[src/rtl/debug_trace_tx_if.sv]
// Byte-wide valid/ready stream carrying trace frames from debug_trace_tx to its consumer.
interface debug_trace_tx_if;
    logic [7:0] tx_data;
    logic       tx_valid;
    logic       tx_ready;

    modport master (
        output tx_data,
        output tx_valid,
        input  tx_ready
    );

    modport slave (
        input  tx_data,
        input  tx_valid,
        output tx_ready
    );
endinterface

[src/rtl/debug_trace_tx.sv]
// Captures {pc, instr, alu} whenever the fetch PC changes, queues records in a small FIFO and
// streams each one out as a 12-byte frame: sync, pc, instr, alu high bits, alu, XOR checksum.
module debug_trace_tx #(
    parameter int unsigned DEPTH     = 4,
    parameter logic [7:0]  SYNC_BYTE = 8'hA5
) (
    input  logic                    clk,
    input  logic                    rst_n,
    input  logic                    trace_en,
    input  logic [7:0]              dbg_pc,
    input  logic [31:0]             dbg_instr,
    input  logic [33:0]             dbg_alu_out,
    debug_trace_tx_if.master        tx,
    output logic [$clog2(DEPTH):0]  fifo_level,
    output logic [7:0]              overflow_cnt
);
    localparam int unsigned AW = $clog2(DEPTH);
    localparam int unsigned RW = 74;
    localparam logic [AW:0] FULL_LVL = (AW + 1)'(DEPTH);

    localparam logic [0:0] ST_IDLE = 1'b0;
    localparam logic [0:0] ST_SEND = 1'b1;

    logic [RW-1:0] mem [DEPTH];
    logic [AW:0]   wr_ptr;
    logic [AW:0]   rd_ptr;
    logic [7:0]    prev_pc;
    logic          prev_valid;
    logic [0:0]    state;
    logic [3:0]    idx;
    logic [RW-1:0] frame;
    logic [7:0]    tx_data_q;
    logic          tx_valid_q;

    logic          capture;
    logic          empty;
    logic          full;
    logic          accept;
    logic          last;
    logic          pop;
    logic          push;
    logic          drop;
    logic [3:0]    idx_nxt;
    logic [7:0]    next_byte;
    logic [7:0]    cksum;
    logic [7:0]    fr_pc;
    logic [31:0]   fr_instr;
    logic [33:0]   fr_alu;

    assign fifo_level = wr_ptr - rd_ptr;
    assign empty      = (fifo_level == '0);
    assign full       = (fifo_level == FULL_LVL);

    assign capture = trace_en && (!prev_valid || (dbg_pc != prev_pc));
    assign accept  = tx_valid_q && tx.tx_ready;
    assign last    = accept && (idx == 4'd11);
    // A pop on the same edge frees a slot, so a full FIFO can still take the capture.
    assign pop     = !empty && ((state == ST_IDLE) || last);
    assign push    = capture && (!full || pop);
    assign drop    = capture && full && !pop;

    assign tx.tx_data  = tx_data_q;
    assign tx.tx_valid = tx_valid_q;

    assign fr_pc    = frame[73:66];
    assign fr_instr = frame[65:34];
    assign fr_alu   = frame[33:0];
    assign idx_nxt  = idx + 4'd1;

    always_comb begin
        cksum = fr_pc ^ fr_instr[31:24] ^ fr_instr[23:16] ^ fr_instr[15:8] ^ fr_instr[7:0]
              ^ {6'b0, fr_alu[33:32]}
              ^ fr_alu[31:24] ^ fr_alu[23:16] ^ fr_alu[15:8] ^ fr_alu[7:0];
    end

    always_comb begin
        next_byte = SYNC_BYTE;
        case (idx_nxt)
            4'd1:    next_byte = fr_pc;
            4'd2:    next_byte = fr_instr[31:24];
            4'd3:    next_byte = fr_instr[23:16];
            4'd4:    next_byte = fr_instr[15:8];
            4'd5:    next_byte = fr_instr[7:0];
            4'd6:    next_byte = {6'b0, fr_alu[33:32]};
            4'd7:    next_byte = fr_alu[31:24];
            4'd8:    next_byte = fr_alu[23:16];
            4'd9:    next_byte = fr_alu[15:8];
            4'd10:   next_byte = fr_alu[7:0];
            4'd11:   next_byte = cksum;
            default: next_byte = SYNC_BYTE;
        endcase
    end

    always_ff @(posedge clk) begin
        if (push) begin
            mem[wr_ptr[AW-1:0]] <= {dbg_pc, dbg_instr, dbg_alu_out};
        end
    end

    always_ff @(posedge clk or negedge rst_n) begin
        if (!rst_n) begin
            wr_ptr       <= '0;
            rd_ptr       <= '0;
            prev_pc      <= 8'h00;
            prev_valid   <= 1'b0;
            overflow_cnt <= 8'h00;
        end else begin
            if (!trace_en) begin
                prev_valid <= 1'b0;
            end else if (capture) begin
                prev_pc    <= dbg_pc;
                prev_valid <= 1'b1;
            end
            if (push) begin
                wr_ptr <= wr_ptr + 1'b1;
            end
            if (pop) begin
                rd_ptr <= rd_ptr + 1'b1;
            end
            if (drop && (overflow_cnt != 8'hFF)) begin
                overflow_cnt <= overflow_cnt + 8'd1;
            end
        end
    end

    always_ff @(posedge clk or negedge rst_n) begin
        if (!rst_n) begin
            state      <= ST_IDLE;
            idx        <= 4'd0;
            frame      <= '0;
            tx_data_q  <= 8'h00;
            tx_valid_q <= 1'b0;
        end else if (pop) begin
            frame      <= mem[rd_ptr[AW-1:0]];
            state      <= ST_SEND;
            idx        <= 4'd0;
            tx_data_q  <= SYNC_BYTE;
            tx_valid_q <= 1'b1;
        end else if (last) begin
            state      <= ST_IDLE;
            idx        <= 4'd0;
            tx_data_q  <= 8'h00;
            tx_valid_q <= 1'b0;
        end else if (accept) begin
            idx       <= idx_nxt;
            tx_data_q <= next_byte;
        end
    end
endmodule

[src/flat_wrapper.sv]
// flat-port wrapper written by rule: the top's interface ports become plain ports
module debug_trace_tx_flat 
#(
    parameter int unsigned DEPTH     = 4,
    parameter logic [7:0]  SYNC_BYTE = 8'hA5
)
  (clk, rst_n, trace_en, dbg_pc, dbg_instr, dbg_alu_out, fifo_level, overflow_cnt, tx_tx_data, tx_tx_valid, tx_tx_ready);
  debug_trace_tx_if tx_i ();
  input  logic clk;
  input  logic rst_n;
  input  logic trace_en;
  input  logic [7:0] dbg_pc;
  input  logic [31:0] dbg_instr;
  input  logic [33:0] dbg_alu_out;
  output logic [$clog2(DEPTH):0] fifo_level;
  output logic [7:0] overflow_cnt;
  output wire logic [$bits(tx_i.tx_data)-1:0] tx_tx_data;
  output wire logic [$bits(tx_i.tx_valid)-1:0] tx_tx_valid;
  input wire logic [$bits(tx_i.tx_ready)-1:0] tx_tx_ready;
  assign tx_tx_data = tx_i.tx_data;
  assign tx_tx_valid = tx_i.tx_valid;
  assign tx_i.tx_ready = tx_tx_ready;
  debug_trace_tx #(.DEPTH(DEPTH), .SYNC_BYTE(SYNC_BYTE)) u_core (.clk(clk), .rst_n(rst_n), .trace_en(trace_en), .dbg_pc(dbg_pc), .dbg_instr(dbg_instr), .dbg_alu_out(dbg_alu_out), .tx(tx_i), .fifo_level(fifo_level), .overflow_cnt(overflow_cnt));
endmodule
[config.mk]
export PLATFORM = ihp-sg13g2
export DESIGN_NAME = debug_trace_tx_flat
export DESIGN_NICKNAME = d
export VERILOG_FILES = /design/src/rtl/debug_trace_tx_if.sv /design/src/rtl/debug_trace_tx.sv /design/src/flat_wrapper.sv
export SDC_FILE = /design/constraint.sdc
export NUM_CORES = 1
export LEC_CHECK = 0
export ABC_AREA = 1
export BUFFER_PORTS_ARGS = -buffer_cell sg13g2_buf_2
export CAP_MARGIN = 0
export CORE_MARGIN = 20
export CORE_UTILIZATION = 65
export CTS_CLUSTER_DIAMETER = 60
export DETAILED_ROUTE_END_ITERATION = 12
export PLACE_DENSITY = 0.87
export SLEW_MARGIN = 10
export SYNTH_ARGS = -nofsm -noshare
export SYNTH_HDL_FRONTEND = slang
export SYNTH_SLANG_ARGS = --single-unit
[constraint.sdc]
create_clock -name clk -period 3.9 [get_ports clk]
set_input_delay 0.195 -clock clk [delete_from_list [all_inputs] [get_ports clk]]
set_output_delay 0.195 -clock clk [all_outputs]
set_load 0.01 [all_outputs]
* Word level (Yosys, flattened, before mapping)
Memories as Yosys holds them, arrays and structs flattened. A register that Yosys moved wholly into a read port is not among the register bits.
Index checks and enable logic that the tools add are counted.
** Word-level totals
- Register bits after elaboration :: 36
- Bits in latches :: 0
- Bits in writable memories :: 296
- Memory bits (read-only) :: 0
- Bits of input ports :: 78
- Output and inout port bits :: 20
- Word-level logic and storage cells :: 73
- Memories :: 1
** Memories
- u_core.mem :: words 4, bits a word 74, rd ports 1, clocked after Yosys merged registers in 1, write ports 1, line debug_trace_tx.sv:24 : logic [RW-1:0] mem [DEPTH];
** Operators by class
- Add/subtract/negate cells :: 5
- Multipliers :: 0
- Divide/modulo/power cells :: 0
- $lt $le $gt $ge :: 0
- Equality and inequality tests :: 16
- Shift-type cells :: 0
- Muxes and demuxes :: 13
- Bitwise logic cells :: 10
- Reductions and logical operators :: 20
** Operators by type and width (number)
- 8-bit case mux with 11 select lines :: 1
- 8-bit XOR :: 8
- 8-bit two-way mux :: 3
- 4-bit equality test, second input constant :: 5
- 4-bit by 3-bit equality test with 1-bit output, second input constant :: 4
- 4-bit two-way mux :: 3
- 8-bit by 1-bit adder with 8-bit output, second input constant :: 1
- 4-bit by 2-bit equality test with 1-bit output, second input constant :: 2
- 1-bit logical AND :: 8
- 8-bit inequality test :: 1
- 8-bit inequality test, second input constant :: 1
- 8-bit by 2-bit XOR with 8-bit output :: 1
- 3-bit by 1-bit adder with 3-bit output, second input constant :: 2
- 1-bit two-way mux :: 6
- 1-bit zero test :: 5
- 4-bit by 1-bit adder with 4-bit output, second input constant :: 1
- 4-bit by 1-bit equality test with 1-bit output, second input constant :: 1
- 3-bit equality test, second input constant :: 1
- 3-bit zero test :: 1
- 1-bit logical OR :: 3
- 3-bit nonzero test :: 1
- 3-bit subtractor :: 1
- 2-bit by 1-bit inequality test with 1-bit output, second input constant :: 1
- 2-bit AND reduction :: 1
- other kinds (2) :: 2

* Logic depth before layout (Yosys ltp)
Gate-level depths: netlist of the first run.
- Word-level depth :: 13
- Mapped depth :: 15
- Mapped depth without buffers :: 12

* Worst setup path after synthesis of the first run
No wires, ideal clock.
- Kind :: reg2reg
- From :: register u_core.state
- To :: register u_core.wr_ptr[2]
- Setup time :: 123 ps
- Arrival :: 1199 ps
- Data required time :: 3777 ps
- Setup slack :: 2578 ps
- Stages on the path, launching flop included :: 14
- Path buffers :: 4
- Clock period less this slack :: 1322 ps
- Cell sequence :: dfrbpq_1 -> nand2_1 -> buf_4 -> inv_2 -> nand2_1 -> o21ai_1 -> nor2b_2 -> nand2_2 -> nand2_2 -> nor2_2 -> buf_8 -> buf_16 -> buf_16 -> xor2_1
** On the way
- Cells in the longest elaborated chain, start to end :: 6
- Elaborated cells between the ends (all ways) :: 7
- Those cells by class :: 1 x bitwise; 6 x reduce/logical
** Ends and longest elaborated chain
- start, declared :: line debug_trace_tx.sv:29 : logic [0:0] state;
- start signal, assigned :: line debug_trace_tx.sv:128 : state <= ST_IDLE;
- start signal, assigned :: line debug_trace_tx.sv:135 : state <= ST_SEND;
- start signal, assigned :: line debug_trace_tx.sv:140 : state <= ST_IDLE;
- 1-bit logical AND (2 in series)
- 1-bit logical OR (*) :: line debug_trace_tx.sv:58 : assign pop = !empty && ((state == ST_IDLE) || last);
- 1-bit logical AND (*) :: line debug_trace_tx.sv:58
- 1-bit logical OR (*) :: line debug_trace_tx.sv:59 : assign push = capture && (!full || pop);
- 1-bit logical AND (*) :: line debug_trace_tx.sv:59
- end signal, assigned :: line debug_trace_tx.sv:115 : wr_ptr <= wr_ptr + 1'b1;
- end, declared :: line debug_trace_tx.sv:25 : logic [AW:0] wr_ptr;
Mark *: on every way between the ends. The rest lies on a longest branch, timed or not.
A chain may end at the register's enable or synchronous reset.

* Final worst setup path of the first run
- From :: register u_core.state
- To :: memory u_core.mem[2][42]
** On the way
- Cells in the longest elaborated chain, start to end :: 8
- Elaborated cells between the ends (all ways) :: 9
- Those cells by class :: 2 x mux; 1 x bitwise; 6 x reduce/logical
** Ends and longest elaborated chain
- 1-bit logical AND (2 in series)
- 1-bit logical OR (*) :: line debug_trace_tx.sv:58
- 1-bit logical AND (*) :: line debug_trace_tx.sv:58
- 1-bit logical OR (*) :: line debug_trace_tx.sv:59
- 1-bit logical AND (*) :: line debug_trace_tx.sv:59
- 1-bit two-way mux (*) :: line debug_trace_tx.sv:95 : if (push) begin
- 1-bit two-way mux (implied by the code) (*) :: line debug_trace_tx.sv:96 : mem[wr_ptr[AW-1:0]] <= {dbg_pc, dbg_instr, dbg_alu_out};
- end, declared :: line debug_trace_tx.sv:24
Marked as above.

==> results of run 1 <==
==> worst reg2reg max path, stage delays in order (launching register included) <==
cell	delay [ns]
sg13g2_dfrbpq_1	0.21
sg13g2_nand2_1	0.22
sg13g2_inv_2	0.09
sg13g2_nand2_1	0.10
sg13g2_nor2_2	0.08
sg13g2_nand3b_1	0.09
sg13g2_nor2_2	0.05
sg13g2_nor3_2	0.21
sg13g2_buf_1	0.24
sg13g2_buf_1	0.21
sg13g2_buf_1	0.18
sg13g2_buf_1	0.15
sg13g2_buf_1	0.16
sg13g2_buf_1	0.19
sg13g2_nand3_1	0.12
sg13g2_nand2_1	0.07
==> synthesized netlist by cell type (all sizes together) <==
| master | number | area (µm²) |
|---|---|---|
| xnor2 | 52 | 754.8 |
| nand4 | 9 | 97.98 |
| nand2 | 578 | 4271 |
| o21ai | 161 | 1461 |
| dfrbpq | 406 | 19890 |
| a21o | 74 | 939.9 |
| nor2 | 93 | 696.7 |
| nand2b | 121 | 1098 |
| nor3 | 13 | 125.2 |
| inv | 216 | 1203 |
| nand3 | 259 | 2350 |
| mux2 | 2 | 36.29 |
| nand3b | 2 | 25.40 |
| tiehi | 1 | 7.258 |
| a22oi | 77 | 835.3 |
| buf | 180 | 2538 |
| xor2 | 26 | 377.4 |
| nor2b | 11 | 107.0 |
| nor4 | 3 | 54.43 |
| a21oi | 100 | 912.6 |
==> cell type report <==
cell class                      instances  area share (%)
Timing Repair Buffer                  328           6.001
Clock inverter                          8          0.1315
Clock buffer                           66           6.488
Inverter                              216           2.812
Sequential cell                       406           46.49
Multi-Input combinational cell       1581           33.06
Tie cell                              296           5.021
==> worst paths after layout <==
check,start,to,slack [ns]
min in group asynchronous,rst_n,u_core.overflow_cnt[5],0.12
worst max register to register,u_core.state,u_core.mem[2][42],1.44
worst min-delay path,dbg_instr[24],u_core.mem[3][58],0.04
max in group asynchronous,rst_n,u_core.frame[39],2.69
worst max-delay path,u_core.state,u_core.mem[2][42],1.44
worst min register to register,u_core.mem[0][25],u_core.mem[0][25],0.28
==> state kept, by name (all words and copies together) (netlist names) <==
register             count
u_core.state             1
u_core.wr_ptr            3
u_core.idx               4
u_core.overflow_cnt      8
u_core.rd_ptr            3
u_core.prev_valid        1
u_core.frame            74
u_core.tx.tx_data        8
u_core.mem             296
u_core.prev_pc           8
==> cell families (layout without fill, tap and decap cells) <==
kind of cell / Yosys count / in the layout
AO/OA/AOI/OAI: 412 / 412
multiplexers: 2 / 2
flip-flops: 406 / 406
other: 1 / 296
AND/OR/NAND/NOR: 1089 / 1089
XOR/XNOR: 78 / 78
buffers and inverters: 396 / 618
==> through the flow <==
| step | hold WS [ns] | area, µm² | utilization [%] | std cells |
|---|---|---|---|---|
| global route | 0.01621 | 42790 | 74.71 | 2901 |
| CTS | 0.02488 | 42790 | 74.71 | 2901 |
| global placement | 0.2730 | 39940 | 69.74 | 2826 |
| floorplan | 0.2625 | 39920 | - | 2679 |
| detailed placement | 0.2764 | 39940 | 69.74 | 2826 |
| finish | 0.04408 | 42790 | 74.71 | 2901 |
==> power by group through the flow <==
stage	clock network (W)	logic, W	registers [W]
6_report	0.00348	0.00503	0.00899
5_1_grt	0.00362	0.00557	0.00911
4_1_cts	0.00348	0.00497	0.00898
3_5_place_dp	0	0.00486	0.00900
3_3_place_gp	0	0.00463	0.00893
2_1_floorplan	0	0.00400	0.00870
==> layer usage <==
layer	vias to the layer above	global-route usage (%)	share of wire, %	routed length, µm
Metal4	8	0.3849	6.5	4874
Metal2	8004	32.32	53	39760
Metal5	-	0	0.16	118
Metal1	8748	-	-	-
Metal3	764	17.71	41	30470
==> timing repair <==
item                      in CTS  in global routing
resized for setup              0                  0
hold endpoints to repair       1                  0
hold buffers                   1                  0
==> parameters.txt, run 1 <==
Parameter                              Value

Clock network
  Cell at the root of the clock tree ... sg13g2_buf_8
  Sink Count ... 406
  # Post-CTS Setup Buffers ... 0
  Source-to-sink clock delay at the later pin of the worst-skew pair ... 0.34 ns
  Max Buffers Root-to-Sink ... 3
  Number of buffers created by CTS ... 62
  Clock slew seen by the registers of the worst setup and hold paths ... roughly 0.030 ns
  CTS tree ... done
  CTS HTree Levels ... 3

STA
  Setup repair after global routing missed its margin ... no
  Max-fanout violation count ... 0
  Final clock period utilization by the worst path ... 62.97%
  Maximum achievable frequency ... 0.4072 GHz
  Total of endpoints with negative setup slack in the final report ... 0
  Final period demand of the worst path ... 2.456 ns
  Hold violation count in the final report ... 0
  Worst-Margin Slew ... 0.5665 ns
  Worst-case headroom to the max-slew limit ... 77.41%
  Total Neg Setup Slack ... 0 ns
  Number of max-slew violations in the final report ... 0
  Largest clock skew in the final design ... 0.01349 ns
  Post-layout worst setup margin ... around 1.4 ns

Setup path
  Critical Path RT ... around 4.1 ns
  Most used cell along the critical path ... sg13g2_buf_1
  Cells along the critical path ... nand2_1, inv_2, nand2_1, nor2_2, nand3b_1, nor2_2, nor3_2, buf_1, buf_1, buf_1, buf_1, buf_1, buf_1, nand3_1, nand2_1
  Critical-path top delay cell ... sg13g2_buf_1
  Kind of end point of the critical path ... flop
  Critical Path Start Type ... flop
  Buf/Inv on CP ... 7
  Worst reg-to-reg path cell count ... 15
  Crit-path max cell delay ... 0.24 ns
  Levels on crit path ... 15
  Critical path start-end classification ... reg2reg
  Top delay family on crit path ... buffers and inverters
  CP Data Arrival Time ... 2.67 ns
  Largest fanout of any net on the critical path ... 8

Pwr
  Leakage power figure ... between 1000 and 1500 nW
  Switch Pwr ... 0.005092 W
  Total Power ... 0.01750 W
  Maximum ir drop on the vdd rail ... 0.009402 V
  Pwr per Cell Area ... 409.0 mW/mm²
  Part of the power in combinational logic ... around 29%
  Register share of total power ... 51.4%
  Internal power ... 0.01241 W
  Net Sw Frac ... 29.09%
  Clock power frac ... 19.9%

Hold path
  Worst hold path class ... in2reg
  Hold depth ... 3

Place
  # port buffers ... 97
  Post-detail-place hpwl ... 57.31 mm
  Placer's final routability congestion estimate ... 0.5352
  Setup WS pre-CTS ... ~1.5 ns

Drt
  Via/cell ratio ... 6.041
  Detailed-route wire length per cell ... 25.93 µm
  Final Routed Wirelength ... 75.22 mm
  Drt first-iter violations ... 1232
  Via count ... 17520
  Residual DRC count ... 0
  Post-detailed-route count of antenna-violating nets ... 0
  First drt pass iteration count ... 5

Yosys
  Main combinational cell family by area after synthesis ... simple AND/OR/NAND/NOR gates
  Area of the mapped netlist ... roughly 0.038 mm²
  Register bit total from synthesis ... 406
  Number of standard cells after synthesis ... 2384
  Area fraction in and, or, nand and nor cells after synthesis ... between 20% and 30%
  Xor and xnor area share after synthesis ... 2.997%
  Average cell area after synthesis ... 15.85 µm²
  Compound-Gate Fraction of Synth Area ... 10.98%
  Mux share of post-synthesis cell area ... 0.09605%
  Synth warn ... 1
  Synth unique cells ... 32
  Sequential-to-total area share from yosys stat ... 52.65%

Cells and area
  Commonest non-fill, non-tap cell in the layout ... sg13g2_nand2_1
  P&R area growth vs syn ... 13.24%
  Multi-input combinational cell area ... 0.01415 mm²
  Highest-count cells in the layout ignoring fill and taps ... 557 x sg13g2_nand2_1, 406 x sg13g2_dfrbpq_1, 296 x sg13g2_tiehi
  Number of fill cells ... 2409
  Share of post-route cells with drive strength above 1 ... 7.273%
  Antenna diode count ... 0
  Net total in the final layout ... between 2000 and 3000
  Combined flip-flop and latch cell area ... roughly 0.02 mm²

Global route
  All-Layer GR Usage ... about an eighth
  GRT Residual Overflow ... 0
  Global-route wire length before repair ... 117.4 mm
  Via count of the first global-routing pass ... 17160
  Initial antenna violation count ... 0
  Pin count of the biggest net entering global routing ... 9

Die
  Core area ... 0.05727 mm²
  Number of core rows ... 63
  Height of the chip ... 281.1 µm
  Area of the die ... about 0.08 mm²
  IO Count ... 98
  Initial Utilization ... 65.98%
  Number of tap instances ... 0
  DIE WIDTH ... 281.1 µm

Outcome
  Outcome ... finished clean

Run
  Maxcap violations ... 0
Note: power is estimated with default switching activity, not from simulation.
==> run 2, diff against run 1 <==
--- a/config.mk
+++ b/config.mk
@@ -9,10 +9,10 @@
 export BUFFER_PORTS_ARGS = -buffer_cell sg13g2_buf_2
 export CAP_MARGIN = 0
 export CORE_MARGIN = 20
-export CORE_UTILIZATION = 65
+export CORE_UTILIZATION = 55
 export CTS_CLUSTER_DIAMETER = 60
 export DETAILED_ROUTE_END_ITERATION = 12
-export PLACE_DENSITY = 0.87
+export PLACE_DENSITY = 0.78
 export SLEW_MARGIN = 10
 export SYNTH_ARGS = -nofsm -noshare
 export SYNTH_HDL_FRONTEND = slang
==> constraint.sdc (replaced) <==
create_clock -name clk -period 2.14 [get_ports clk]
set_input_delay 0.107 -clock clk [delete_from_list [all_inputs] [get_ports clk]]
set_output_delay 0.107 -clock clk [all_outputs]
set_load 0.01 [all_outputs]
==> parameters.txt, run 2 (same netlist as run 1, synthesis figures left out) <==
Parameter                              Value

Outcome
  Outcome ... finished clean

Die
  Core area ... 0.06724 mm² (+17%)
  Number of tap instances ... 0 (unchanged)
  DIE WIDTH ... 302.1 µm (+7.5%)
  IO Count ... 98 (unchanged)
  Area of the die ... 0.09126 mm² (+16%)
  Number of core rows ... 68 (+7.9%)
  Height of the chip ... 302.1 µm (+7.5%)
  Initial Utilization ... 56.19% (-9.8 points)

Global route
  GRT Residual Overflow ... 0 (unchanged)
  Via count of the first global-routing pass ... 17400 (+1.3%)
  Pin count of the biggest net entering global routing ... 9 (unchanged)
  Global-route wire length before repair ... 116.6 mm (-0.61%)
  Initial antenna violation count ... 0 (unchanged)
  All-Layer GR Usage ... 10.66% (-1.5 points)

Cells and area
  Multi-input combinational cell area ... 0.01415 mm² (unchanged)
  Max reg flops ... 296 (unchanged)
  Number of fill cells ... 3255 (+35%)
  Share of post-route cells with drive strength above 1 ... 8.064% (+0.79 points)
  Commonest non-fill, non-tap cell in the layout ... sg13g2_nand2_1
  Net total in the final layout ... 3066 (+3.3%)
  Utilization after layout ... 66.02% (-8.7 points)
  Number of standard cells in the layout, taps in and fillers out ... 3001 (+3.4%)
  Highest-count cells in the layout ignoring fill and taps ... 557 x sg13g2_nand2_1, 406 x sg13g2_dfrbpq_1, 296 x sg13g2_tiehi
  Combined flip-flop and latch cell area ... 0.01989 mm² (unchanged)
  P&R area growth vs syn ... 17.49%
  Antenna diode count ... 0 (unchanged)

STA
  Hold violation count in the final report ... 0 (unchanged)
  Maximum achievable frequency ... 0.5201 GHz (+28%)
  Final clock period utilization by the worst path ... 89.85% (+27 points)
  Max-fanout violation count ... 0 (unchanged)
  Worst-case headroom to the max-slew limit ... 83.26% (+5.8 points)
  Largest clock skew in the final design ... 0.01187 ns (-0.001623 ns)
  Final-layout worst hold slack ... 0.03625 ns (-0.007831 ns)
  Worst-Margin Slew ... 0.4198 ns (-0.1466 ns)
  Number of max-slew violations in the final report ... 0 (unchanged)
  Setup repair after global routing missed its margin ... no
  Total of endpoints with negative setup slack in the final report ... 0 (unchanged)
  Final period demand of the worst path ... 1.923 ns (-0.5329 ns)
  Total Neg Setup Slack ... 0 ns (unchanged)

Hold path
  Worst hold path class ... in2async

Drt
  Post-detailed-route count of antenna-violating nets ... 0 (unchanged)
  Post-route Metal2 wirelength ... 39.58 mm (-0.45%)
  Routed wire length on Metal3 ... 31.60 mm (+3.7%)
  First drt pass iteration count ... 5 (unchanged)
  Metal4 wirelength from detailed routing ... 3.745 mm (-23%)
  Via count ... 17190 (-1.9%)
  Final Routed Wirelength ... 74.97 mm (-0.33%)
  Residual DRC count ... 0 (unchanged)
  Via/cell ratio ... 5.729 (-5.2%)
  Drt first-iter violations ... 909 (-26%)
  Detailed-route wire length per cell ... 24.98 µm (-3.7%)

Setup path
  Cells along the critical path ... buf_1, buf_2, nand2_1, inv_1, buf_2, buf_1, a22oi_1, a21o_1, o21ai_1
  Critical Path RT ... 2.35 ns (-1.77 ns)
  Critical path start-end classification ... reg2reg
  Kind of end point of the critical path ... flop
  Largest fanout of any net on the critical path ... 8 (unchanged)
  CP Data Arrival Time ... 2.13 ns (-0.54 ns)
  Top delay family on crit path ... buffers and inverters
  Buf/Inv on CP ... 5 (-2)
  Critical Path Start Type ... flop
  Crit-path max cell delay ... 0.26 ns (+0.02 ns)
  Critical-path top delay cell ... sg13g2_dfrbpq_1

Place
  Post-detail-place hpwl ... 57.97 mm (+1.2%)
  Number of cells after detailed placement ... 2848 (+0.78%)
  # port buffers ... 97 (unchanged)
  Placer's final routability congestion estimate ... 0.4947 (-7.6%)

Pwr
  Part of the power in combinational logic ... 29.1% (+0.4 points)
  Switch Pwr ... 0.009224 W (+81%)
  Internal power ... 0.02295 W (+85%)
  Register share of total power ... 50.9% (-0.5 points)
  Pwr per Cell Area ... 724.8 mW/mm² (+77%)
  Clock power frac ... 20.1% (+0.2 points)
  Maximum ir drop on the vdd rail ... 0.01392 V (+48%)
  Leakage power figure ... 1719 nW (+45%)
  Net Sw Frac ... 28.67% (-0.43 points)

Clock network
  CTS tree ... done
  Number of cells upsized or downsized after cts ... 0 (unchanged)
  CTS HTree Levels ... 3 (unchanged)
  Max Buffers Root-to-Sink ... 3 (unchanged)
  Number of buffers created by CTS ... 63 (+1.6%)
  Clock slew seen by the registers of the worst setup and hold paths ... 0.03 ns (about the same)
  Source-to-sink clock delay at the later pin of the worst-skew pair ... 0.34 ns (about the same)
  Sink Count ... 406 (unchanged)
  # Post-CTS Setup Buffers ... 0 (unchanged)
  Cell at the root of the clock tree ... sg13g2_buf_8

Run
  Maxcap violations ... 0 (unchanged)
-- run 2: cell count changes in the layout (fill, tap and decap cells not counted), sizes merged --
cell / change
inv: +2
buf: +24
dlygate4sd3: +74
-- run 2: worst paths after layout --
check / depth (start not counted) / endpoint / slack [ns] / start
setup / recovery: 9 / u_core.frame[25] / 0.22 / u_core.rd_ptr[0]
hold / removal: 1 / u_core.overflow_cnt[4] / 0.04 / rst_n
setup reg to reg: 9 / u_core.frame[25] / 0.22 / u_core.rd_ptr[0]
hold reg to reg: 2 / u_core.mem[0][60] / 0.28 / u_core.mem[0][60]
max in group asynchronous: 4 / u_core.frame[47] / 1.42 / rst_n
min in group clk: 5 / u_core.idx[1] / 0.06 / tx_tx_ready
-- run 2: per-layer routing --
layer   global-route usage (%)  vias up  part of all wire [%]
Metal3                   16.44      530                    42
Metal4                  0.4467        8                   5.0
Metal5                       0        -                 0.059
Metal1                       -     8961                     -
Metal2                   26.85     7695                    53
-- run 2: timing repair --
item / CTS / global route
hold endpoints to repair: 303 / 0
hold buffers: 75 / 0
setup endpoints to repair: 0 / 0
-- run 2: power by group through the flow --
stage	clock network (W)	registers, W	logic (W)
3_5_place_dp	0	0.0164	0.00909
6_report	0.00646	0.0164	0.00935
4_1_cts	0.00649	0.0164	0.00929
5_1_grt	0.00675	0.0166	0.0104
2_1_floorplan	0	0.0159	0.00729
3_3_place_gp	0	0.0163	0.00875
-- run 2: through the flow --
stage | power [W] | area (µm²) | worst slack (ns)
2_1_floorplan | 0.02314 | 39920 | 0.8184
3_3_place_gp | 0.02507 | 40260 | 0.2672
3_5_place_dp | 0.02551 | 40260 | 0.2514
4_1_cts | 0.03214 | 44390 | 0.2054
5_1_grt | 0.03379 | 44390 | 0.09527
6_report | 0.03218 | 44390 | 0.2171
-- run 2: cell type report --
cell class	instances	share of cell area, %
clock inverter	10	0.1390
tie	296	4.839
sequential	406	44.80
timing repair buffer	424	9.237
multi-input combinational	1581	31.86
clock buffer	68	6.409
inverter	216	2.710
-- run 2: worst reg2reg max path: cells and delay by family (launching register included) --
| family | cells | stage delay, ns |
|---|---|---|
| AND/OR/NAND/NOR | 1 | 0.10 |
| buffers and inverters | 5 | 1.09 |
| flip-flops | 1 | 0.26 |
| AO/OA/AOI/OAI | 3 | 0.33 |
==> run 3, diff against run 2 <==
--- a/config.mk
+++ b/config.mk
@@ -12,7 +12,7 @@
 export CORE_UTILIZATION = 55
 export CTS_CLUSTER_DIAMETER = 60
 export DETAILED_ROUTE_END_ITERATION = 12
-export PLACE_DENSITY = 0.78
+export PLACE_DENSITY_LB_ADDON = 0.25
 export SLEW_MARGIN = 10
 export SYNTH_ARGS = -nofsm -noshare
 export SYNTH_HDL_FRONTEND = slang
==> parameters.txt, run 3 (same netlist as run 1, synthesis figures left out) <==
Parameter                              Value

Cells and area
  Utilization after layout ... 66.11% (+0.086 points)
  Commonest non-fill, non-tap cell in the layout ... sg13g2_nand2_1
  Net total in the final layout ... 3068 (+0.065%)
  Highest-count cells in the layout ignoring fill and taps ... 557 x sg13g2_nand2_1, 406 x sg13g2_dfrbpq_1, 296 x sg13g2_tiehi
  Antenna diode count ... 0 (unchanged)
  Max reg flops ... 296 (unchanged)
  Final non-filler cell area ... 0.04445 mm² (+0.13%)
  Number of fill cells ... 3295 (+1.2%)
  P&R area growth vs syn ... 17.65%
  Share of post-route cells with drive strength above 1 ... 8.300% (+0.24 points)
  Multi-input combinational cell area ... 0.01415 mm² (unchanged)
  Combined flip-flop and latch cell area ... 0.01989 mm² (unchanged)

Drt
  Final Routed Wirelength ... 75.07 mm (+0.13%)
  Detailed-route wire length per cell ... 25.02 µm (+0.17%)
  Drt first-iter violations ... 900 (-0.99%)
  Via count ... 16940 (-1.5%)
  First drt pass iteration count ... 4 (-1)
  Post-detailed-route count of antenna-violating nets ... 0 (unchanged)
  Via/cell ratio ... 5.647 (-1.4%)
  Residual DRC count ... 0 (unchanged)

STA
  Worst-case headroom to the max-slew limit ... 84.26% (+1.0 points)
  Max-fanout violation count ... 0 (unchanged)
  Total Neg Setup Slack ... 0 ns (unchanged)
  Post-layout worst setup margin ... 0.2986 ns (+0.08143 ns)
  Final clock period utilization by the worst path ... 86.05% (-3.8 points)
  Maximum achievable frequency ... 0.5431 GHz (+4.4%)
  Total of endpoints with negative setup slack in the final report ... 0 (unchanged)
  Worst-Margin Slew ... 0.3946 ns (-0.02520 ns)
  Number of max-slew violations in the final report ... 0 (unchanged)
  Setup repair after global routing missed its margin ... no
  Largest clock skew in the final design ... 0.01094 ns (-0.0009312 ns)
  Final period demand of the worst path ... 1.841 ns (-0.08143 ns)
  Hold violation count in the final report ... 0 (unchanged)

Setup path
  Kind of end point of the critical path ... flop
  Reg-to-Reg Start ... u_core.idx[2]
  Largest fanout of any net on the critical path ... 8 (unchanged)
  Worst reg-to-reg path cell count ... 12 (+3)
  Critical path start-end classification ... reg2reg
  CP Data Arrival Time ... 2.06 ns (-0.07 ns)
  Critical Path Start Type ... flop
  Reg-to-reg endpoint ... u_core.mem[2][58]
  Reg-to-reg setup timing slack ... 0.30 ns (+0.08 ns)
  Endpoint of the most critical setup path ... u_core.mem[2][58]
  Critical Path RT ... 2.36 ns (about the same)
  Start point of the critical path ... u_core.idx[2]

Pwr
  Maximum ir drop on the vdd rail ... 0.02312 V (+66%)
  Leakage power figure ... 1700 nW (-1.1%)
  Pwr per Cell Area ... 724.7 mW/mm² (about the same)

Die
  Number of core rows ... 68 (unchanged)
  IO Count ... 98 (unchanged)
  Initial Utilization ... 56.19% (unchanged)
  DIE WIDTH ... 302.1 µm (unchanged)
  Area of the die ... 0.09126 mm² (unchanged)
  Height of the chip ... 302.1 µm (unchanged)
  Core area ... 0.06724 mm² (unchanged)
  Number of tap instances ... 0 (unchanged)

Global route
  Initial antenna violation count ... 0 (unchanged)
  Pin count of the biggest net entering global routing ... 9 (unchanged)
  Via count of the first global-routing pass ... 17320 (-0.42%)
  All-Layer GR Usage ... 10.59% (-0.069 points)
  GRT Residual Overflow ... 0 (unchanged)
  Global-route wire length before repair ... 115.5 mm (-0.99%)

Place
  Post-detail-place hpwl ... 58.26 mm (+0.49%)
  Post-placement cell area ... 0.04031 mm² (+0.12%)
  # port buffers ... 97 (unchanged)
  Placer's final routability congestion estimate ... 0.4944 (about the same)
  Setup WS pre-CTS ... 0.3486 ns (+0.09719 ns)

Clock network
  Sink Count ... 406 (unchanged)
  CTS HTree Levels ... 3 (unchanged)
  CTS tree ... done
  Source-to-sink clock delay at the later pin of the worst-skew pair ... 0.35 ns (about the same)
  Clock slew seen by the registers of the worst setup and hold paths ... 0.03 ns (about the same)
  Max Buffers Root-to-Sink ... 3 (unchanged)
  Cell at the root of the clock tree ... sg13g2_buf_8
  Number of buffers created by CTS ... 63 (unchanged)
  # Post-CTS Setup Buffers ... 0 (unchanged)

Run
  Maxcap violations ... 0 (unchanged)

Hold path
  Min-Delay Startpoint ... tx_tx_ready
  Worst hold path class ... in2reg

Outcome
  Outcome ... finished clean
==> run 3: layout make-up <==
type	instances	area share [%]
Multi-Input combinational cell	1581	31.82
Timing Repair Buffer	426	9.372
Clock buffer	67	6.396
Inverter	216	2.706
Tie cell	296	4.833
Clock inverter	8	0.1265
Sequential cell	406	44.74
==> run 3: per-stage QoR <==
| step | instances | power [W] | hold slack (ns) |
|---|---|---|---|
| 2_1_floorplan | 2679 | 0.02314 | 0.1899 |
| 3_3_place_gp | 2849 | 0.02519 | 0.2108 |
| 3_5_place_dp | 2849 | 0.02555 | 0.2155 |
| 4_1_cts | 3000 | 0.03217 | 0.03550 |
| 5_1_grt | 3000 | 0.03379 | 0.03942 |
| 6_report | 3000 | 0.03221 | 0.07348 |
==> run 3: power by group <==
part / total (W) / internal, W / switching (W)
combinational: 0.00935 / 0.00374 / 0.00560
clock: 0.00649 / 0.00423 / 0.00226
sequential: 0.0164 / 0.0150 / 0.00137
total: 0.0322 / 0.0230 / 0.00923
==> run 3: worst max-delay path, stage by stage (launching register included) <==
cell and delay (ns):
sg13g2_dfrbpq_1 0.28, sg13g2_inv_8 0.06, sg13g2_nor2b_2 0.16, sg13g2_inv_2 0.06
sg13g2_nor2_2 0.06, sg13g2_nand3b_1 0.09, sg13g2_nor2_2 0.05, sg13g2_nor3_2 0.19
sg13g2_buf_4 0.20, sg13g2_buf_1 0.18, sg13g2_buf_1 0.20, sg13g2_nand3_1 0.13
sg13g2_nand2_1 0.07
==> run 3: timing repair <==
item                                   CTS  global route
endpoints found under the hold margin  305             0
hold buffers                            76             0
gates resized for setup                  0             0
==> run 3: layer usage <==
metal | routed length (µm) | share of wire (%) | GRT usage, % | up-vias
Metal1 | - | - | - | 8948
Metal3 | 32860 | 44 | 17.11 | 359
Metal5 | 59 | 0.079 | 0 | -
Metal4 | 2764 | 3.7 | 0.2492 | 7
Metal2 | 39390 | 52 | 25.89 | 7627
==> run 3: worst min-delay path by stage <==
stage               slack (ns)                 to  cells after the start
finish                    0.07      u_core.idx[1]                      5
global route              0.04      u_core.idx[1]                      5
detailed placement        0.22  u_core.prev_valid                      1
CTS                       0.04      u_core.idx[1]                      5
floorplan                 0.19  u_core.prev_valid                      1
global placement          0.21  u_core.prev_valid                      1
